### config.mk
export PLATFORM = ihp-sg13g2
export DESIGN_NAME = engine_result_arbiter
export DESIGN_NICKNAME = d
export VERILOG_FILES = /design/src/rtl/engine_result_arbiter.sv
export SDC_FILE = /design/constraint.sdc
export NUM_CORES = 1
export LEC_CHECK = 0
export ABC_AREA = 1
export BUFFER_PORTS_ARGS = -buffer_cell sg13g2_buf_2
export CORE_MARGIN = 24
export CORE_UTILIZATION = 30
export CTS_CLUSTER_SIZE = 7
export DETAILED_ROUTE_END_ITERATION = 10
export PLACE_DENSITY = 0.59
export SLEW_MARGIN = 10
export SYNTH_ARGS = -nofsm -noshare
export SYNTH_HDL_FRONTEND = slang
export SYNTH_SLANG_ARGS = --single-unit
### constraint.sdc
create_clock -name clk_iCLK -period 3.5 [get_ports clk_iCLK]
set_input_delay 0.35 -clock clk_iCLK [delete_from_list [all_inputs] [get_ports clk_iCLK]]
set_output_delay 0.35 -clock clk_iCLK [all_outputs]
set_load 0.005 [all_outputs]
### src/rtl/engine_result_arbiter.sv
// engine_result_arbiter: grants one engine result at a time and turns it into a single
// registered VGA RAM write, with round-robin or fixed-priority arbitration.
module engine_result_arbiter #(
    parameter int NUM_ENG = 12,
    parameter int ADDR_W  = 19,
    parameter int DATA_W  = 8,
    parameter int RR_MODE = 1,
    parameter int CNT_W   = 16
) (
    input  logic                      clk_iCLK,
    input  logic                      reset,
    input  logic [NUM_ENG-1:0]        engine_req,
    input  logic [NUM_ENG*ADDR_W-1:0] engine_addr,
    input  logic [NUM_ENG*DATA_W-1:0] engine_data,
    output logic [NUM_ENG-1:0]        req_ack,
    input  logic                      ram_busy,
    output logic                      ram_wr_en,
    output logic [ADDR_W-1:0]         ram_addr,
    output logic [DATA_W-1:0]         ram_data,
    output logic [CNT_W-1:0]          wr_count
);
    localparam int IDX_W = $clog2(NUM_ENG);
    localparam logic [1:0] IDLE = 2'd0, ACK = 2'd1, WAIT_RAM = 2'd2, RELEASE = 2'd3;

    logic [1:0]       state;
    logic [IDX_W-1:0] grant_idx, last_grant, start, win;
    logic [IDX_W:0]   pos;
    logic             fire;

    assign start = (RR_MODE != 0 && last_grant != IDX_W'(NUM_ENG - 1)) ? last_grant + IDX_W'(1) : '0;
    assign fire  = (state == ACK || state == WAIT_RAM) && !ram_busy;

    // Scan downward so the last hit is the first requester at or after start.
    always_comb begin
        win = '0;
        pos = '0;
        for (int k = NUM_ENG - 1; k >= 0; k--) begin
            pos = {1'b0, start} + (IDX_W + 1)'(k);
            pos = (pos >= (IDX_W + 1)'(NUM_ENG)) ? pos - (IDX_W + 1)'(NUM_ENG) : pos;
            win = engine_req[pos[IDX_W-1:0]] ? pos[IDX_W-1:0] : win;
        end
    end

    always_ff @(posedge clk_iCLK or posedge reset) begin
        if (reset) begin
            state      <= IDLE;
            req_ack    <= '0;
            ram_wr_en  <= 1'b0;
            ram_addr   <= '0;
            ram_data   <= '0;
            wr_count   <= '0;
            grant_idx  <= '0;
            last_grant <= IDX_W'(NUM_ENG - 1);
        end else begin
            ram_wr_en <= fire;
            wr_count  <= wr_count + CNT_W'(fire);
            case (state)
                IDLE: begin
                    req_ack <= (|engine_req) ? NUM_ENG'(1) << win : '0;
                    if (|engine_req) begin
                        grant_idx  <= win;
                        last_grant <= win;
                        state      <= ACK;
                    end
                end
                ACK: begin
                    ram_addr <= engine_addr[grant_idx*ADDR_W +: ADDR_W];
                    ram_data <= engine_data[grant_idx*DATA_W +: DATA_W];
                    req_ack  <= '0;
                    state    <= ram_busy ? WAIT_RAM : RELEASE;
                end
                WAIT_RAM: state <= ram_busy ? WAIT_RAM : RELEASE;
                RELEASE:  state <= engine_req[grant_idx] ? RELEASE : IDLE;
                default:  state <= IDLE;
            endcase
        end
    end
endmodule
### ihp-sg13g2_excerpts/config.mk
# Some lines of ihp-sg13g2/config.mk
# A value set with ?= is a default, which the design's own settings replace.
export DONT_USE_CELLS += \
sg13g2_lgcp_1 \
sg13g2_sighold \
sg13g2_slgcp_1 \
sg13g2_dfrbp_2
export IO_PLACER_V ?= Metal2
export IO_PLACER_H ?= Metal3
export MIN_ROUTING_LAYER    ?= Metal2
export MAX_ROUTING_LAYER    ?= Metal5
### ihp-sg13g2_excerpts/tech.lef
# Some lines of ihp-sg13g2/lef/sg13g2_tech.lef
LAYER Metal1
  TYPE ROUTING ;
  DIRECTION HORIZONTAL ;
  PITCH 0.42 ;
  WIDTH 0.16 ;
END Metal1
LAYER Metal2
  TYPE ROUTING ;
  DIRECTION VERTICAL ;
  PITCH 0.48 ;
  WIDTH 0.20 ;
END Metal2
LAYER Metal3
  TYPE ROUTING ;
  DIRECTION HORIZONTAL ;
  PITCH 0.42 ;
  WIDTH 0.20 ;
END Metal3
LAYER Metal4
  TYPE ROUTING ;
  DIRECTION VERTICAL ;
  PITCH 0.48 ;
  WIDTH 0.20 ;
END Metal4
LAYER Metal5
  TYPE ROUTING ;
  DIRECTION HORIZONTAL ;
  PITCH 0.42 ;
  WIDTH 0.20 ;
END Metal5
# Some lines of ihp-sg13g2/lef/sg13g2_stdcell.lef
SITE CoreSite
  CLASS CORE ;
  SIZE 0.48 BY 3.78 ;
END CoreSite
### ihp-sg13g2_excerpts/setRC.tcl
# Some lines of ihp-sg13g2/setRC.tcl
# kohm/um and pF/um, for estimates until the routed wires are extracted.
set_layer_rc -layer Metal2 -resistance 2.53519E-03 -capacitance 1.69121E-04
set_layer_rc -layer Metal3 -resistance 1.54329E-03 -capacitance 1.82832E-04
set_layer_rc -layer Metal4 -resistance 6.31424E-04 -capacitance 1.66454E-04
set_layer_rc -layer Metal5 -resistance 6.84051E-04 -capacitance 8.57431E-05
set_wire_rc -signal -resistance 2.07259E-03 -capacitance 1.73072E-04
set_wire_rc -clock -resistance 2.48603E-03 -capacitance 1.44812E-04
### ihp-sg13g2_excerpts/cells.lib
/* Parts of the Liberty data used for synthesis and timing (excerpt, values as in the source). It
   holds, for a selection of cell families, the type with the most total area after synthesis of the
   first run. Some cells of the worst setup path after layout of the first run are included. Some of
   that path's arcs have their delay table, in full. Further tables are examples, with their first
   few index points only. Other cells, attributes and tables are omitted. */
/* ihp-sg13g2/lib/sg13g2_stdcell_typ_1p20V_25C.lib */
library (sg13g2_stdcell_typ_1p20V_25C) {
  delay_model : table_lookup;
  capacitive_load_unit (1,pf);
  leakage_power_unit : "1pW";
  time_unit : "1ns";
  voltage_unit : "1V";
  nom_temperature : 25;
  nom_voltage : 1.2;
  operating_conditions (sg13g2_stdcell_typ_1p20V_25C) {
    process : 1;
    temperature : 25;
    voltage : 1.2;
  }
  power_lut_template (POWER_7x7ds1) {
    variable_1 : input_transition_time;
    variable_2 : total_output_net_capacitance;
  }
  lu_table_template (TIMING_DELAY_7x7ds1) {
    variable_1 : input_net_transition;
    variable_2 : total_output_net_capacitance;
  }
  power_lut_template (passive_POWER_7x1ds1) {
    variable_1 : input_transition_time;
  }
  cell (sg13g2_a21oi_1) {
    area : 9.072;
    cell_leakage_power : 114.477;
    pin (Y) {
      direction : "output";
      function : "!((A1*A2)+B1)";
      internal_power () {
        related_pin : "B1";
        rise_power (POWER_7x7ds1) {
          index_1 ("0.0186, 0.0966");
          index_2 ("0.001, 0.0234");
          values ( \
            "0.00220478, 0.00264468", \
            "0.00214634, 0.00240001" \
          );
        }
      }
    }
    pin (A1) {
      direction : "input";
      capacitance : 0.00301392;
      rise_capacitance : 0.00298592;
      fall_capacitance : 0.00304192;
    }
    pin (A2) {
      direction : "input";
      capacitance : 0.00304949;
      rise_capacitance : 0.00309582;
      fall_capacitance : 0.00300316;
    }
    pin (B1) {
      direction : "input";
      capacitance : 0.00287829;
      rise_capacitance : 0.0029488;
      fall_capacitance : 0.00280779;
    }
  }
  cell (sg13g2_dfrbpq_1) {
    area : 48.9888;
    cell_leakage_power : 510.516;
    pin (Q) {
      direction : "output";
      function : "IQ";
    }
    pin (CLK) {
      direction : "input";
      capacitance : 0.00276968;
      rise_capacitance : 0.00296935;
      fall_capacitance : 0.00253673;
      internal_power () {
        rise_power (passive_POWER_7x1ds1) {
          index_1 ("0.0186, 0.0966, 0.174");
          values ( \
            "0.0110468, 0.0106605, 0.0106869" \
          );
        }
      }
    }
    pin (D) {
      direction : "input";
      capacitance : 0.00141962;
      rise_capacitance : 0.00140953;
      fall_capacitance : 0.00142972;
    }
    pin (RESET_B) {
      direction : "input";
      capacitance : 0.00508666;
      rise_capacitance : 0.00509659;
      fall_capacitance : 0.00507838;
    }
    ff (IQ,IQN) {
      clear : "RESET_B'";
      clocked_on : "CLK";
      next_state : "D";
    }
  }
  cell (sg13g2_nand3_1) {
    area : 9.072;
    cell_leakage_power : 87.1848;
    pin (Y) {
      direction : "output";
      function : "!(A*B*C)";
    }
    pin (A) {
      direction : "input";
      capacitance : 0.00287977;
      rise_capacitance : 0.00291574;
      fall_capacitance : 0.0028438;
    }
    pin (B) {
      direction : "input";
      capacitance : 0.00300949;
      rise_capacitance : 0.00311491;
      fall_capacitance : 0.00290407;
    }
    pin (C) {
      direction : "input";
      capacitance : 0.00297917;
      rise_capacitance : 0.00310025;
      fall_capacitance : 0.00285809;
    }
  }
  cell (sg13g2_nand4_1) {
    area : 10.8864;
    pin (Y) {
      direction : "output";
      function : "!(A*B*C*D)";
      timing () {
        related_pin : "A";
        timing_sense : negative_unate;
        timing_type : combinational;
        cell_rise (TIMING_DELAY_7x7ds1) {
          index_1 ("0.0186, 0.0966, 0.174, 0.3294, 0.6408, 1.263, 2.5074");
          index_2 ("0.001, 0.0234, 0.039, 0.0648, 0.108, 0.18, 0.3");
          values ( \
            "0.0272544, 0.0907524, 0.133989, 0.205571, 0.324984, 0.524647, 0.856507", \
            "0.0525253, 0.133998, 0.17854, 0.250373, 0.369852, 0.569288, 0.901467", \
            "0.0650716, 0.168484, 0.217994, 0.292364, 0.412489, 0.611684, 0.943915", \
            "0.0814472, 0.222153, 0.284059, 0.370227, 0.497999, 0.699821, 1.03207", \
            "0.0997191, 0.299722, 0.383367, 0.49595, 0.649433, 0.870393, 1.21101", \
            "0.115788, 0.398111, 0.518628, 0.67223, 0.877459, 1.15124, 1.53689", \
            "0.120122, 0.51377, 0.687656, 0.911749, 1.19725, 1.56992, 2.06166" \
          );
        }
      }
    }
    pin (A) {
      direction : "input";
      capacitance : 0.00287103;
      rise_capacitance : 0.00290247;
      fall_capacitance : 0.00283958;
    }
    pin (B) {
      direction : "input";
      capacitance : 0.00301034;
      rise_capacitance : 0.00310698;
      fall_capacitance : 0.00291369;
    }
    pin (C) {
      direction : "input";
      capacitance : 0.00302907;
      rise_capacitance : 0.00313842;
      fall_capacitance : 0.00291972;
    }
    pin (D) {
      direction : "input";
      capacitance : 0.00299934;
      rise_capacitance : 0.00312127;
      fall_capacitance : 0.00287742;
    }
  }
  cell (sg13g2_nor2_1) {
    area : 7.2576;
    pin (Y) {
      direction : "output";
      function : "!(A+B)";
      timing () {
        related_pin : "A";
        timing_sense : negative_unate;
        timing_type : combinational;
        cell_fall (TIMING_DELAY_7x7ds1) {
          index_1 ("0.0186, 0.0966, 0.174, 0.3294, 0.6408, 1.263, 2.5074");
          index_2 ("0.001, 0.0234, 0.039, 0.0648, 0.108, 0.18, 0.3");
          values ( \
            "0.025147, 0.0766595, 0.111257, 0.168277, 0.263659, 0.422567, 0.687349", \
            "0.0514367, 0.123247, 0.160424, 0.218452, 0.313842, 0.472716, 0.7375", \
            "0.0665129, 0.158645, 0.202051, 0.265063, 0.362905, 0.521918, 0.786488", \
            "0.0866908, 0.21205, 0.267323, 0.343777, 0.45335, 0.618683, 0.883989", \
            "0.113926, 0.290583, 0.365769, 0.466, 0.602317, 0.793894, 1.07699", \
            "0.148626, 0.400171, 0.507214, 0.64446, 0.829718, 1.07396, 1.41199", \
            "0.191444, 0.541828, 0.697173, 0.897456, 1.15292, 1.49153, 1.93182" \
          );
        }
      }
    }
    pin (A) {
      direction : "input";
      capacitance : 0.00304068;
      rise_capacitance : 0.00301218;
      fall_capacitance : 0.00306918;
    }
    pin (B) {
      direction : "input";
      capacitance : 0.00291906;
      rise_capacitance : 0.00299277;
      fall_capacitance : 0.00284534;
    }
  }
}
Yosys cells after proc, flatten, opt, wreduce, memory -nomap -nowiden
Index checks and enable logic that the tools add are counted.
{"block": "totals", "reg_bits": 66, "in_bits": 339, "output_inout_bits": 56, "elab_cells": 132}
{"block": "classes", "addsub": 25, "n_mul": 1, "n_lt_le_gt_ge": 25, "eq_ne": 5, "shift": 3, "mux": 57, "n_reduce_logical": 8}
{"op": "variable part select 228 x 10 -> 19 bit", "n": 1}
{"op": "2-to-1 mux 4 bit", "n": 25}
{"op": "variable part select 96 x 8 -> 8 bit", "n": 1}
{"op": "less-than comparator 4 x 5 -> 1 bit (second input constant)", "n": 13}
{"op": ">= comparator 5 x 4 -> 1 bit (second input constant)", "n": 11}
{"op": "binary-select mux 1 bit (select 4 bit)", "n": 13}
{"op": "subtractor 4 bit (second input constant)", "n": 12}
{"op": "one-hot mux 12 bit (2 select lines)", "n": 1}
{"op": "adder 4 x 3 -> 5 bit (second input constant)", "n": 4}
{"op": "adder 4 x 4 -> 5 bit (second input constant)", "n": 4}
{"op": "adder 16 x 1 -> 16 bit", "n": 1}
{"op": "2-to-1 mux 1 bit", "n": 14}
{"op": "2-to-1 mux 12 bit", "n": 1}
{"op": "OR reduction 12 bit", "n": 1}
{"op": "left shift 1 x 4 -> 12 bit (first input constant)", "n": 1}
{"op": "adder 4 x 2 -> 5 bit (second input constant)", "n": 2}
{"op": "multiplier 4 x 5 -> 9 bit (second input constant)", "n": 1}
{"op": "one-hot mux 2 bit (3 select lines)", "n": 1}
{"op": "adder 4 x 1 -> 5 bit (second input constant)", "n": 1}
{"op": "adder 4 x 1 -> 4 bit (second input constant)", "n": 1}
{"op": "== test 2 bit (second input constant)", "n": 2}
{"op": ">= comparator 4 bit (second input constant)", "n": 1}
{"op": "2-to-1 mux 2 bit", "n": 2}
{"op": "inequality test 4 bit (second input constant)", "n": 1}
{"op": "9 further kinds", "n": 9}

Depth between registers and ports, before layout
Gate-level depths: netlist of the first run.
{"block": "depth", "ltp_word": 22, "ltp_mapped": 35, "depth_no_buf": 33}

Worst setup path after synthesis of the first run
OpenSTA, ideal clock, no wires.
{"block": "synth_timing", "path_kind": "register to register", "from": "register last_grant[0]", "to": "register req_ack[7]", "setup_time_ns": 0.117, "arrival_time_ns": 1.974, "t_required_ns": 3.383, "slack_ns": 1.409, "path_stages_with_launch": 34, "n_path_buf": 2, "synth_period_minus_slack_ns": 2.091, "path_cell_list": "dfrbpq_1 -> buf_8 -> nor2_2 -> inv_2 -> nand2_2 -> nand2_2 -> o21ai_1 -> nand2_2 -> o21ai_1 -> nor2b_1 -> nor2b_2 -> nand2_2 -> nand2_2 -> nand2_2 -> nand2_2 -> nand2_2 -> nand2_2 -> nand2_2 -> nand2_2 -> nand2_2 -> nand2_2 -> nand2_2 -> nand2_2 -> nand2_2 -> nand2_2 -> nand2_2 -> nand2_2 -> nand2_2 -> nand2_2 -> nand2_2 -> buf_8 -> nand2_2 -> nand3_1 -> nand2_1"}
{"block": "synth_between", "elab_chain_len": 22, "word_cells_on_any_way": 89, "classes_between": "24 x add/sub; 12 x order compare; 1 x eq/ne; 1 x shift; 51 x mux"}
{"item": "from (decl)", "line": "26", "rtl": "logic [IDX_W-1:0] grant_idx, last_grant, start, win;"}
{"item": "from (signal assigned)", "line": "53", "rtl": "last_grant <= IDX_W'(NUM_ENG - 1);"}
{"item": "from (signal assigned)", "line": "62", "rtl": "last_grant <= win;"}
{"item": "adder 4 x 1 -> 4 bit or inequality test 4 bit (tied branches)", "line": "30", "rtl": "assign start = (RR_MODE != 0 && last_grant != IDX_W'(NUM_ENG - 1)) ? last_grant + IDX_W'(1) : '0;"}
{"item": "2-to-1 mux 4 bit (*)", "line": "30"}
{"item": "adder 4 x 4 -> 5 bit", "line": "38", "rtl": "pos = {1'b0, start} + (IDX_W + 1)'(k);"}
{"item": "subtractor 4 bit or >= comparator 5 x 4 -> 1 bit (tied branches)", "line": "39", "rtl": "pos = (pos >= (IDX_W + 1)'(NUM_ENG)) ? pos - (IDX_W + 1)'(NUM_ENG) : pos;"}
{"item": "2-to-1 mux 4 bit", "line": "39"}
{"item": "binary-select mux 1 bit (select 4 bit)", "line": "40", "rtl": "win = engine_req[pos[IDX_W-1:0]] ? pos[IDX_W-1:0] : win;"}
{"item": "2-to-1 mux 1 bit (implied by the code)", "line": "40"}
{"item": "2-to-1 mux 4 bit (11 in a row)", "line": "40"}
{"item": "2-to-1 mux 4 bit (*)", "line": "40"}
{"item": "left shift 1 x 4 -> 12 bit (*)", "line": "59", "rtl": "req_ack <= (|engine_req) ? NUM_ENG'(1) << win : '0;"}
{"item": "2-to-1 mux 12 bit (*)", "line": "59"}
{"item": "one-hot mux 12 bit (2 select lines) (*)", "line": "57", "rtl": "case (state)"}
{"item": "to (signal assigned)", "line": "59"}
{"item": "to (decl)", "line": "15", "rtl": "output logic [NUM_ENG-1:0] req_ack,"}
Mark *: on every way between the ends. The rest lies on a longest branch, timed or not. The select of a mux whose other input is x is not followed.
A chain may end at the register's enable or synchronous reset.

Use of the excerpt's cells after synthesis of the first run
{"cell": "dfrbpq_1", "n": 65, "area_um2": 3184.3}
{"cell": "a21oi_1", "n": 162, "area_um2": 1469.7}
{"cell": "nand3_1", "n": 158, "area_um2": 1433.4}
{"cell": "nor2_1", "n": 25, "area_um2": 181.4}
{"cell": "nand4_1", "n": 9, "area_um2": 98.0}
{"cell": "other types (26)", "n": 777, "area_um2": 6525.3}
{"cell": "total", "n": 1196, "area_um2": 12892.0}

Cell delays on the worst setup path of the routed design of the first run
With extracted wires. A load is pins plus wire; the timer also models wire resistance, so a delay can differ from the table's value at that load.
{"block": "layout_launch", "path_kind": "register to register", "launch_clk_at_ns": 0.2888}
{"cell": "dfrbpq_1", "pins": "CLK->Q", "edge_in_out": "rise->rise", "wire_delay_in_ns": 0.0000, "input_transition_ns": 0.0269, "output_load_pF": 0.0440, "cell_delay_ns": 0.2818}
{"cell": "buf_1", "pins": "A->X", "edge_in_out": "rise->rise", "wire_delay_in_ns": 0.0018, "input_transition_ns": 0.1832, "output_load_pF": 0.0380, "cell_delay_ns": 0.2130}
{"cell": "nor2_1", "pins": "A->Y", "edge_in_out": "rise->fall", "wire_delay_in_ns": 0.0001, "input_transition_ns": 0.1605, "output_load_pF": 0.0156, "cell_delay_ns": 0.1214}
{"cell": "nand2_1", "pins": "A->Y", "edge_in_out": "fall->rise", "wire_delay_in_ns": 0.0002, "input_transition_ns": 0.0857, "output_load_pF": 0.0118, "cell_delay_ns": 0.0804}
{"cell": "nand3_1", "pins": "B->Y", "edge_in_out": "rise->fall", "wire_delay_in_ns": 0.0001, "input_transition_ns": 0.0692, "output_load_pF": 0.0182, "cell_delay_ns": 0.1785}
{"cell": "nand2_2", "pins": "A->Y", "edge_in_out": "fall->rise", "wire_delay_in_ns": 0.0001, "input_transition_ns": 0.1913, "output_load_pF": 0.0209, "cell_delay_ns": 0.1010}
{"cell": "nand3_1", "pins": "A->Y", "edge_in_out": "rise->fall", "wire_delay_in_ns": 0.0003, "input_transition_ns": 0.0813, "output_load_pF": 0.0114, "cell_delay_ns": 0.1321}
{"cell": "nand2_1", "pins": "A->Y", "edge_in_out": "fall->rise", "wire_delay_in_ns": 0.0001, "input_transition_ns": 0.1203, "output_load_pF": 0.0138, "cell_delay_ns": 0.0998}
{"cell": "nand2_2", "pins": "B->Y", "edge_in_out": "rise->fall", "wire_delay_in_ns": 0.0001, "input_transition_ns": 0.0869, "output_load_pF": 0.0175, "cell_delay_ns": 0.0944}
{"cell": "nand4_1", "pins": "A->Y", "edge_in_out": "fall->rise", "wire_delay_in_ns": 0.0001, "input_transition_ns": 0.0674, "output_load_pF": 0.0041, "cell_delay_ns": 0.0534}
{"cell": "nand2_1", "pins": "A->Y", "edge_in_out": "rise->fall", "wire_delay_in_ns": 0.0000, "input_transition_ns": 0.0621, "output_load_pF": 0.0093, "cell_delay_ns": 0.0816}
{"cell": "nand2_2", "pins": "A->Y", "edge_in_out": "fall->rise", "wire_delay_in_ns": 0.0001, "input_transition_ns": 0.0690, "output_load_pF": 0.0088, "cell_delay_ns": 0.0464}
{"cell": "(+10 left out)"}
{"cell": "nand2_2", "pins": "A->Y", "edge_in_out": "rise->fall", "wire_delay_in_ns": 0.0001, "input_transition_ns": 0.0461, "output_load_pF": 0.0062, "cell_delay_ns": 0.0474}
{"cell": "nand2_2", "pins": "A->Y", "edge_in_out": "fall->rise", "wire_delay_in_ns": 0.0001, "input_transition_ns": 0.0354, "output_load_pF": 0.0065, "cell_delay_ns": 0.0331}
{"cell": "nand2_2", "pins": "A->Y", "edge_in_out": "rise->fall", "wire_delay_in_ns": 0.0000, "input_transition_ns": 0.0498, "output_load_pF": 0.0066, "cell_delay_ns": 0.0494}
{"cell": "nand2_2", "pins": "A->Y", "edge_in_out": "fall->rise", "wire_delay_in_ns": 0.0000, "input_transition_ns": 0.0395, "output_load_pF": 0.0061, "cell_delay_ns": 0.0335}
{"cell": "nand2_2", "pins": "A->Y", "edge_in_out": "rise->fall", "wire_delay_in_ns": 0.0000, "input_transition_ns": 0.0346, "output_load_pF": 0.0065, "cell_delay_ns": 0.0445}
{"cell": "nand2_2", "pins": "A->Y", "edge_in_out": "fall->rise", "wire_delay_in_ns": 0.0001, "input_transition_ns": 0.0376, "output_load_pF": 0.0069, "cell_delay_ns": 0.0342}
{"cell": "nand2_2", "pins": "A->Y", "edge_in_out": "rise->fall", "wire_delay_in_ns": 0.0000, "input_transition_ns": 0.0372, "output_load_pF": 0.0076, "cell_delay_ns": 0.0480}
{"cell": "nand2_2", "pins": "A->Y", "edge_in_out": "fall->rise", "wire_delay_in_ns": 0.0001, "input_transition_ns": 0.0449, "output_load_pF": 0.0065, "cell_delay_ns": 0.0356}
{"cell": "buf_1", "pins": "A->X", "edge_in_out": "rise->rise", "wire_delay_in_ns": 0.0000, "input_transition_ns": 0.0344, "output_load_pF": 0.0317, "cell_delay_ns": 0.1452}
{"cell": "nand2_2", "pins": "A->Y", "edge_in_out": "rise->fall", "wire_delay_in_ns": 0.0005, "input_transition_ns": 0.1349, "output_load_pF": 0.0190, "cell_delay_ns": 0.1069}
{"cell": "nand3_1", "pins": "A->Y", "edge_in_out": "fall->rise", "wire_delay_in_ns": 0.0002, "input_transition_ns": 0.0839, "output_load_pF": 0.0046, "cell_delay_ns": 0.0582}
{"cell": "nand2_1", "pins": "A->Y", "edge_in_out": "rise->fall", "wire_delay_in_ns": 0.0000, "input_transition_ns": 0.0502, "output_load_pF": 0.0018, "cell_delay_ns": 0.0432}
{"block": "layout_capture", "arrival_time_ns": 2.8598, "t_required_ns": 3.6773, "slack_ns": 0.8175}

==> results of run 1 <==
-- per-stage QoR --
| step | instance area (um2) | setup slack, ns | hold WS [ns] |
|---|---|---|---|
| floorplan | 12900 | 1.41 | 0.268 |
| global placement | 16700 | 0.927 | 0.270 |
| detailed placement | 16700 | 0.892 | 0.280 |
| CTS | 17500 | 0.865 | 0.206 |
| global route | 17500 | 0.598 | 0.204 |
| finish | 17500 | 0.818 | 0.225 |
-- worst min-delay path by stage --
stage                            start      endpoint  depth (start not counted)  slack, ns
after CTS                     ram_busy     ram_wr_en                          2       0.21
after detailed placement  wr_count[10]  wr_count[10]                          1       0.28
after global placement    wr_count[15]  wr_count[15]                          1       0.27
after floorplan           wr_count[15]  wr_count[15]                          1       0.27
final                         ram_busy     ram_wr_en                          2       0.22
after global routing          ram_busy     ram_wr_en                          2       0.20
-- worst reg2reg max path, delay by kind of cell (launching register included) --
family / cells / stage delay (ns)
AND/OR/NAND/NOR: 31 / 1.91
flip-flops: 1 / 0.28
buffers and inverters: 2 / 0.36
-- cell usage in the layout (no fill, tap or decap) --
cell      instances
buf_2           399
inv_1           166
a21oi_1         162
nand3_1         158
o21ai_1         145
nand2b_1        131
buf_1           122
nand2_1         112
dfrbpq_1         65
nor2b_1          39
a22oi_1          29
nand2_2          29
nor2_1           25
buf_16           16
xnor2_1          11
nand4_1           9
xor2_1            8
a21o_1            5
inv_2             4
nor2_2            3
and2_1            3
nor2b_2           3
nand3b_1          3
nor4_1            3
a21oi_2           2
a221oi_1          2
and3_1            2
mux2_1            1
nor3_2            1
nor3_1            1
buf_8             1
-- registers in the layout (all words and copies together) (netlist names) --
| register | count |
|---|---|
| ram_data | 8 |
| last_grant | 3 |
| grant_idx | 4 |
| ram_addr | 19 |
| ram_wr_en | 1 |
| state | 2 |
| wr_count | 16 |
| req_ack | 12 |
-- logic make-up (layout without fill, tap and decap cells) --
family / count (synthesis) / count (layout)
buffers and inverters: 244 / 708
AND/OR/NAND/NOR: 522 / 522
multiplexers: 1 / 1
XOR/XNOR: 19 / 19
flip-flops: 65 / 65
AO/OA/AOI/OAI: 345 / 345
-- metal layers --
layer | routed length (um) | vias to the layer above | global-route usage, %
Metal4 | 2670 | 0 | 0.573
Metal1 | - | 4925 | -
Metal3 | 21700 | 309 | 15.2
Metal5 | 0 | - | 0
Metal2 | 27800 | 4412 | 26.6
-- power groups by stage --
stage          Combinational (uW)  Clock [uW]  Sequential (uW)
2_1_floorplan                2860           0             1520
3_3_place_gp                 4080           0             1560
3_5_place_dp                 4100           0             1560
4_1_cts                      4110        1000             1560
5_1_grt                      4660        1040             1580
6_report                     4150         987             1550
-- final cells by class --
| cell class | instances | area (um2) | share of cell area, % |
|---|---|---|---|
| Inverter | 155 | 851 | 4.87 |
| Clock inverter | 15 | 81.6 | 0.467 |
| Clock buffer | 17 | 749 | 4.28 |
| Sequential cell | 65 | 3180 | 18.2 |
| Multi-Input combinational cell | 887 | 8120 | 46.4 |
| Timing Repair Buffer | 521 | 4510 | 25.8 |
==> impl_metrics.toml, run 1 <==
[synth]
synth_seq_cells = 65
synth-compound-area-share_pct = 25.0
synth_most_common_cell = "a21oi_1"
synth_comb_area_leader = "simple AND/OR/NAND/NOR gates"
synth_top_area_share_pct = 24.7
synth_area_leaders = "dfrbpq_1, a21oi_1, nand3_1, o21ai_1, nand2b_1"
yosys-top-cells-count = "a21oi_1, nand3_1, inv_1"
synth_area_um2 = 12900
synth_cells = 1196
synth_flop_cell = "dfrbpq_1"
synth.net_count = 1535
yosysTopAreaCell = "dfrbpq_1"
synth-warning-count = 1
yosys.area_share.simple_pct = 35.7
synthMuxAreaShare_pct = 0.141
postSynthAreaPerCell_um2 = 10.8
synth_xor_area_share_pct = 2.14
ys_seq_area_share_pct = 24.7
synthDistinctLibCells = 31

[floorplanning]
die-area_um2 = 65200
initial_core_util_pct = 30.5
fp-row-count = 54
die_x_um = 255
fp.coreArea_um2 = 42200
nWellTaps = 0
die_h_um = 255
top_level_ports = 395

[cts]
cts_max_path_buffers = 2
cts_setup_buffers = 0
root_buffer = "buf_8"
ctsResizeCount = 0
numCtsBuffers = 17
clk_latency_ns = 0.29
cts_sinks = 65
cts_hold_buffers = 0
tritoncts = "done"
clk_pin_slew_ns = 0.03
htree_levels = 4

[layout]
final_util_pct = 41.4
drive_gt1_share_pct = 27.6
syn2layout_area_growth_pct = 35.7
stdcell_count = 1660
nets = 1986
num-fill-cells = 2888
antenna_cells = 0

[worst_setup_path]
path_buf_inv = 2
crit_arrival_ns = 2.86
critPathSlowestCell = "dfrbpq_1"
cp-start-kind = "register"
cp.required_ns = 3.68
reg2reg_to = "req_ack[4]"
timing.rr.start = "grant_idx[2]"
crit_path_end = "req_ack[4]"
worst_setup_path_end_kind = "register"
crit_cells = 33
cp_max_fo = 8
startpoint = "grant_idx[2]"
reg2reg_slack_ns = 0.82
cp_common_cell = "nand2_2"
max_stage_delay_ns = 0.28
r2r_cells = 33
cp_top_family = "simple AND/OR/NAND/NOR gates"
critPathKind = "register to register"

[placement]
gp_congestion = 0.635
port_buffers = 394
dp_hpwl_um = 45700
dp_cells = 1628

[power]
seqPwrFrac_pct = 23.2
intPower_uw = 3570
power_density_nw_per_um2 = 382
switchingPower_uw = 3120
combPwrFrac_pct = 62.0
peakVddDrop_uv = 6860
pwr-share-clk_pct = 14.8
power.leakage_uw = 1.62
swShare_pct = 46.6
p_total_uw = 6690

[route]
wl_per_cell_um = 31.4
vias = 9646
wl_um = 52100
drc_errors = 0
drtPass1Iterations = 4
antenna_left = 0
dr.first_iter.drc_count = 675
drt-vias-per-instance = 5.81

[sta]
worst_pin_slew_ns = 0.316
drv_slew = 0
setup_viol_count_final = 0
slew_headroom_pct = 87.4
drv_fanout = 1
rsz0062_at_grt = "no"
fin_skew_ns = 0.00722
fin_setup_tns_ns = 0
period_needed_ns = 2.68
hold_violations = 0
max_freq_mhz = 373
period_share_pct = 76.6

[global_routing]
grtUsageTotal_pct = 10.3
grt_overflow_total = 0
grt_first_pass_wirelength_um = 73700
grt_max_degree = 17
grt_pass1_vias = 9731
antenna_found_initial = 0

[hold_path]
hp-class = "input pin to register"

[status]
status = "finished with violations"
violations = "max-fanout violations"

[job]
cap_violations = 0
Power figures use the tool's default switching activity.
==> run 2: changes to the inputs <==
--- a/config.mk
+++ b/config.mk
@@ -11,7 +11,7 @@
 export CORE_UTILIZATION = 30
 export CTS_CLUSTER_SIZE = 7
 export DETAILED_ROUTE_END_ITERATION = 10
-export PLACE_DENSITY = 0.59
+export PLACE_DENSITY = 0.61
 export SLEW_MARGIN = 10
 export SYNTH_ARGS = -nofsm -noshare
 export SYNTH_HDL_FRONTEND = slang
==> constraint.sdc (replaced) <==
create_clock -name clk_iCLK -period 2.2 [get_ports clk_iCLK]
set_input_delay 0.22 -clock clk_iCLK [delete_from_list [all_inputs] [get_ports clk_iCLK]]
set_output_delay 0.22 -clock clk_iCLK [all_outputs]
set_load 0.005 [all_outputs]
==> impl_metrics.toml, run 2 (synthesis results as in run 1) <==
[route]
wl_um = 53000
drt-vias-per-instance = 5.66
wl_per_cell_um = 29.9
dr_wl_metal3_um = 22600
metal4WireLength_um = 2810
highest_layer = "Metal5"
wl_metal2_um = 27600
antenna_left = 0
vias = 10000
drtPass1Iterations = 5
drc_errors = 0
dr.first_iter.drc_count = 660

[layout]
layout_commonest_cell = "buf_2"
regMostFlops = "ram_addr"
design_area_um2 = 18600
antenna_cells = 0
largest_reg_flops = 19
layout_common_cells = "buf_2, buf_1, inv_1, nand3_1, a21oi_1"
stdcell_count = 1773
nets = 2099
syn2layout_area_growth_pct = 43.9
reg_top3 = "ram_addr: 19 flops, wr_count: 16 flops, req_ack: 12 flops"
drive_gt1_share_pct = 29.3

[worst_setup_path]
max_stage_delay_ns = 0.22
critPathSlowestCell = "dfrbpq_2"
cp-start-kind = "register"
cp_top_family = "simple AND/OR/NAND/NOR gates"
cp.required_ns = 2.37
critPathKind = "register to register"
path_cells = "xnor2_1, buf_2, buf_2, nand2_2, o21ai_1, a21oi_2, nand2_2, buf_2, buf_1, nand2_2, nand2_1, a21oi_2, o21ai_1, nand3_1, a21oi_1, o21ai_1, a22oi_1, nand2b_2, nand2_2, nor2_2, nand4_1, nand2_1"
reg2reg_slack_ns = -0.10
worst_setup_path_end_kind = "register"
cp_max_fo = 7
path_buf_inv = 4
cp_common_cell = "nand2_2"
crit_arrival_ns = 2.47

[sta]
drv_fanout = 1
hold_violations = 0
fin_skew_ns = 0.00341
drv_slew = 0
whs_ns = 0.138
setup_slack_ns = -0.104
period_needed_ns = 2.30
slew_headroom_pct = 88.9
setup_viol_count_final = 15
rsz0062_at_grt = "yes"
max_freq_mhz = 434
worst_pin_slew_ns = 0.277
period_share_pct = 105

[cts]
cts_sinks = 65
numCtsBuffers = 17
clk_pin_slew_ns = 0.03
root_buffer = "buf_8"
tritoncts = "done"
htree_levels = 4
clk_latency_ns = 0.29
cts_max_path_buffers = 2

[placement]
pre_cts_ws_ns = -0.101
dp_cells = 1702
port_buffers = 394
gp_congestion = 0.631
dpl_cell_area_um2 = 17300
dp_hpwl_um = 45900

[floorplanning]
top_level_ports = 395
die-area_um2 = 65200
nWellTaps = 0
fp-row-count = 54
die_h_um = 255
fp.coreArea_um2 = 42200
die_x_um = 255
initial_core_util_pct = 30.5

[power]
p_total_uw = 11900
power_density_nw_per_um2 = 639
peakVddDrop_uv = 14400
power.leakage_uw = 1.55

[status]
status = "finished with violations"
violations = "max-fanout violations, negative setup slack"

[global_routing]
grtUsageTotal_pct = 10.4
grt_first_pass_wirelength_um = 74900
antenna_found_initial = 0
grt_max_degree = 17
grt_overflow_total = 0
grt_pass1_vias = 9942

[hold_path]
hp-class = "input pin to register"

[job]
cap_violations = 0
## run 2: changes by cell type in the layout (fill, tap and decap cells not counted), sizes merged
cell  previous run  this run
buf            538       651
## run 2: cell type report
| type | count | area (um2) |
|---|---|---|
| multi-input cells | 887 | 8240 |
| clock inverters | 15 | 81.6 |
| fillers | 2887 | 23700 |
| repair buffers | 634 | 5430 |
| flip-flops and latches | 65 | 3190 |
| clock buffers | 17 | 749 |
| inverters | 155 | 858 |
## run 2: worst paths after layout
check,end,start,cells past startpoint
hold reg to reg,wr_count[15],wr_count[15],1
setup / recovery,req_ack[1],last_grant[0],22
min in group asynchronous,ram_data[6],reset,2
hold / removal,ram_wr_en,ram_busy,3
max in group asynchronous,grant_idx[2],reset,4
setup reg to reg,req_ack[1],last_grant[0],22
## run 2: repair_timing
item,in CTS,in global routing
gates resized for setup,12,39
cloned,0,0
hold buffers,0,0
endpoints found under the setup margin,16,24
pin swaps,19,23
setup buffers,31,13
## run 2: per-layer routing
| metal | GRT usage [%] | up-vias |
|---|---|---|
| Metal1 | - | 5135 |
| Metal2 | 26.3 | 4615 |
| Metal3 | 15.8 | 279 |
| Metal4 | 0.693 | 2 |
| Metal5 | 0 | - |
## run 2: metrics by stage
step	TNS [ns]	util [%]
5_1_grt	-4.31	43.9
3_3_place_gp	-0.0164	40.9
3_5_place_dp	-0.771	40.9
2_1_floorplan	0	-
4_1_cts	-0.0207	43.5
6_report	-0.989	43.9
## run 2: tightest hold or removal path: stages
cell,delay (ns)
buf_2,0.06
nor3_2,0.04
buf_1,0.06
## run 2: report_power, final
group,internal [uW],switching [uW]
logic,3080,4750
clock network,1110,466
registers,2270,193
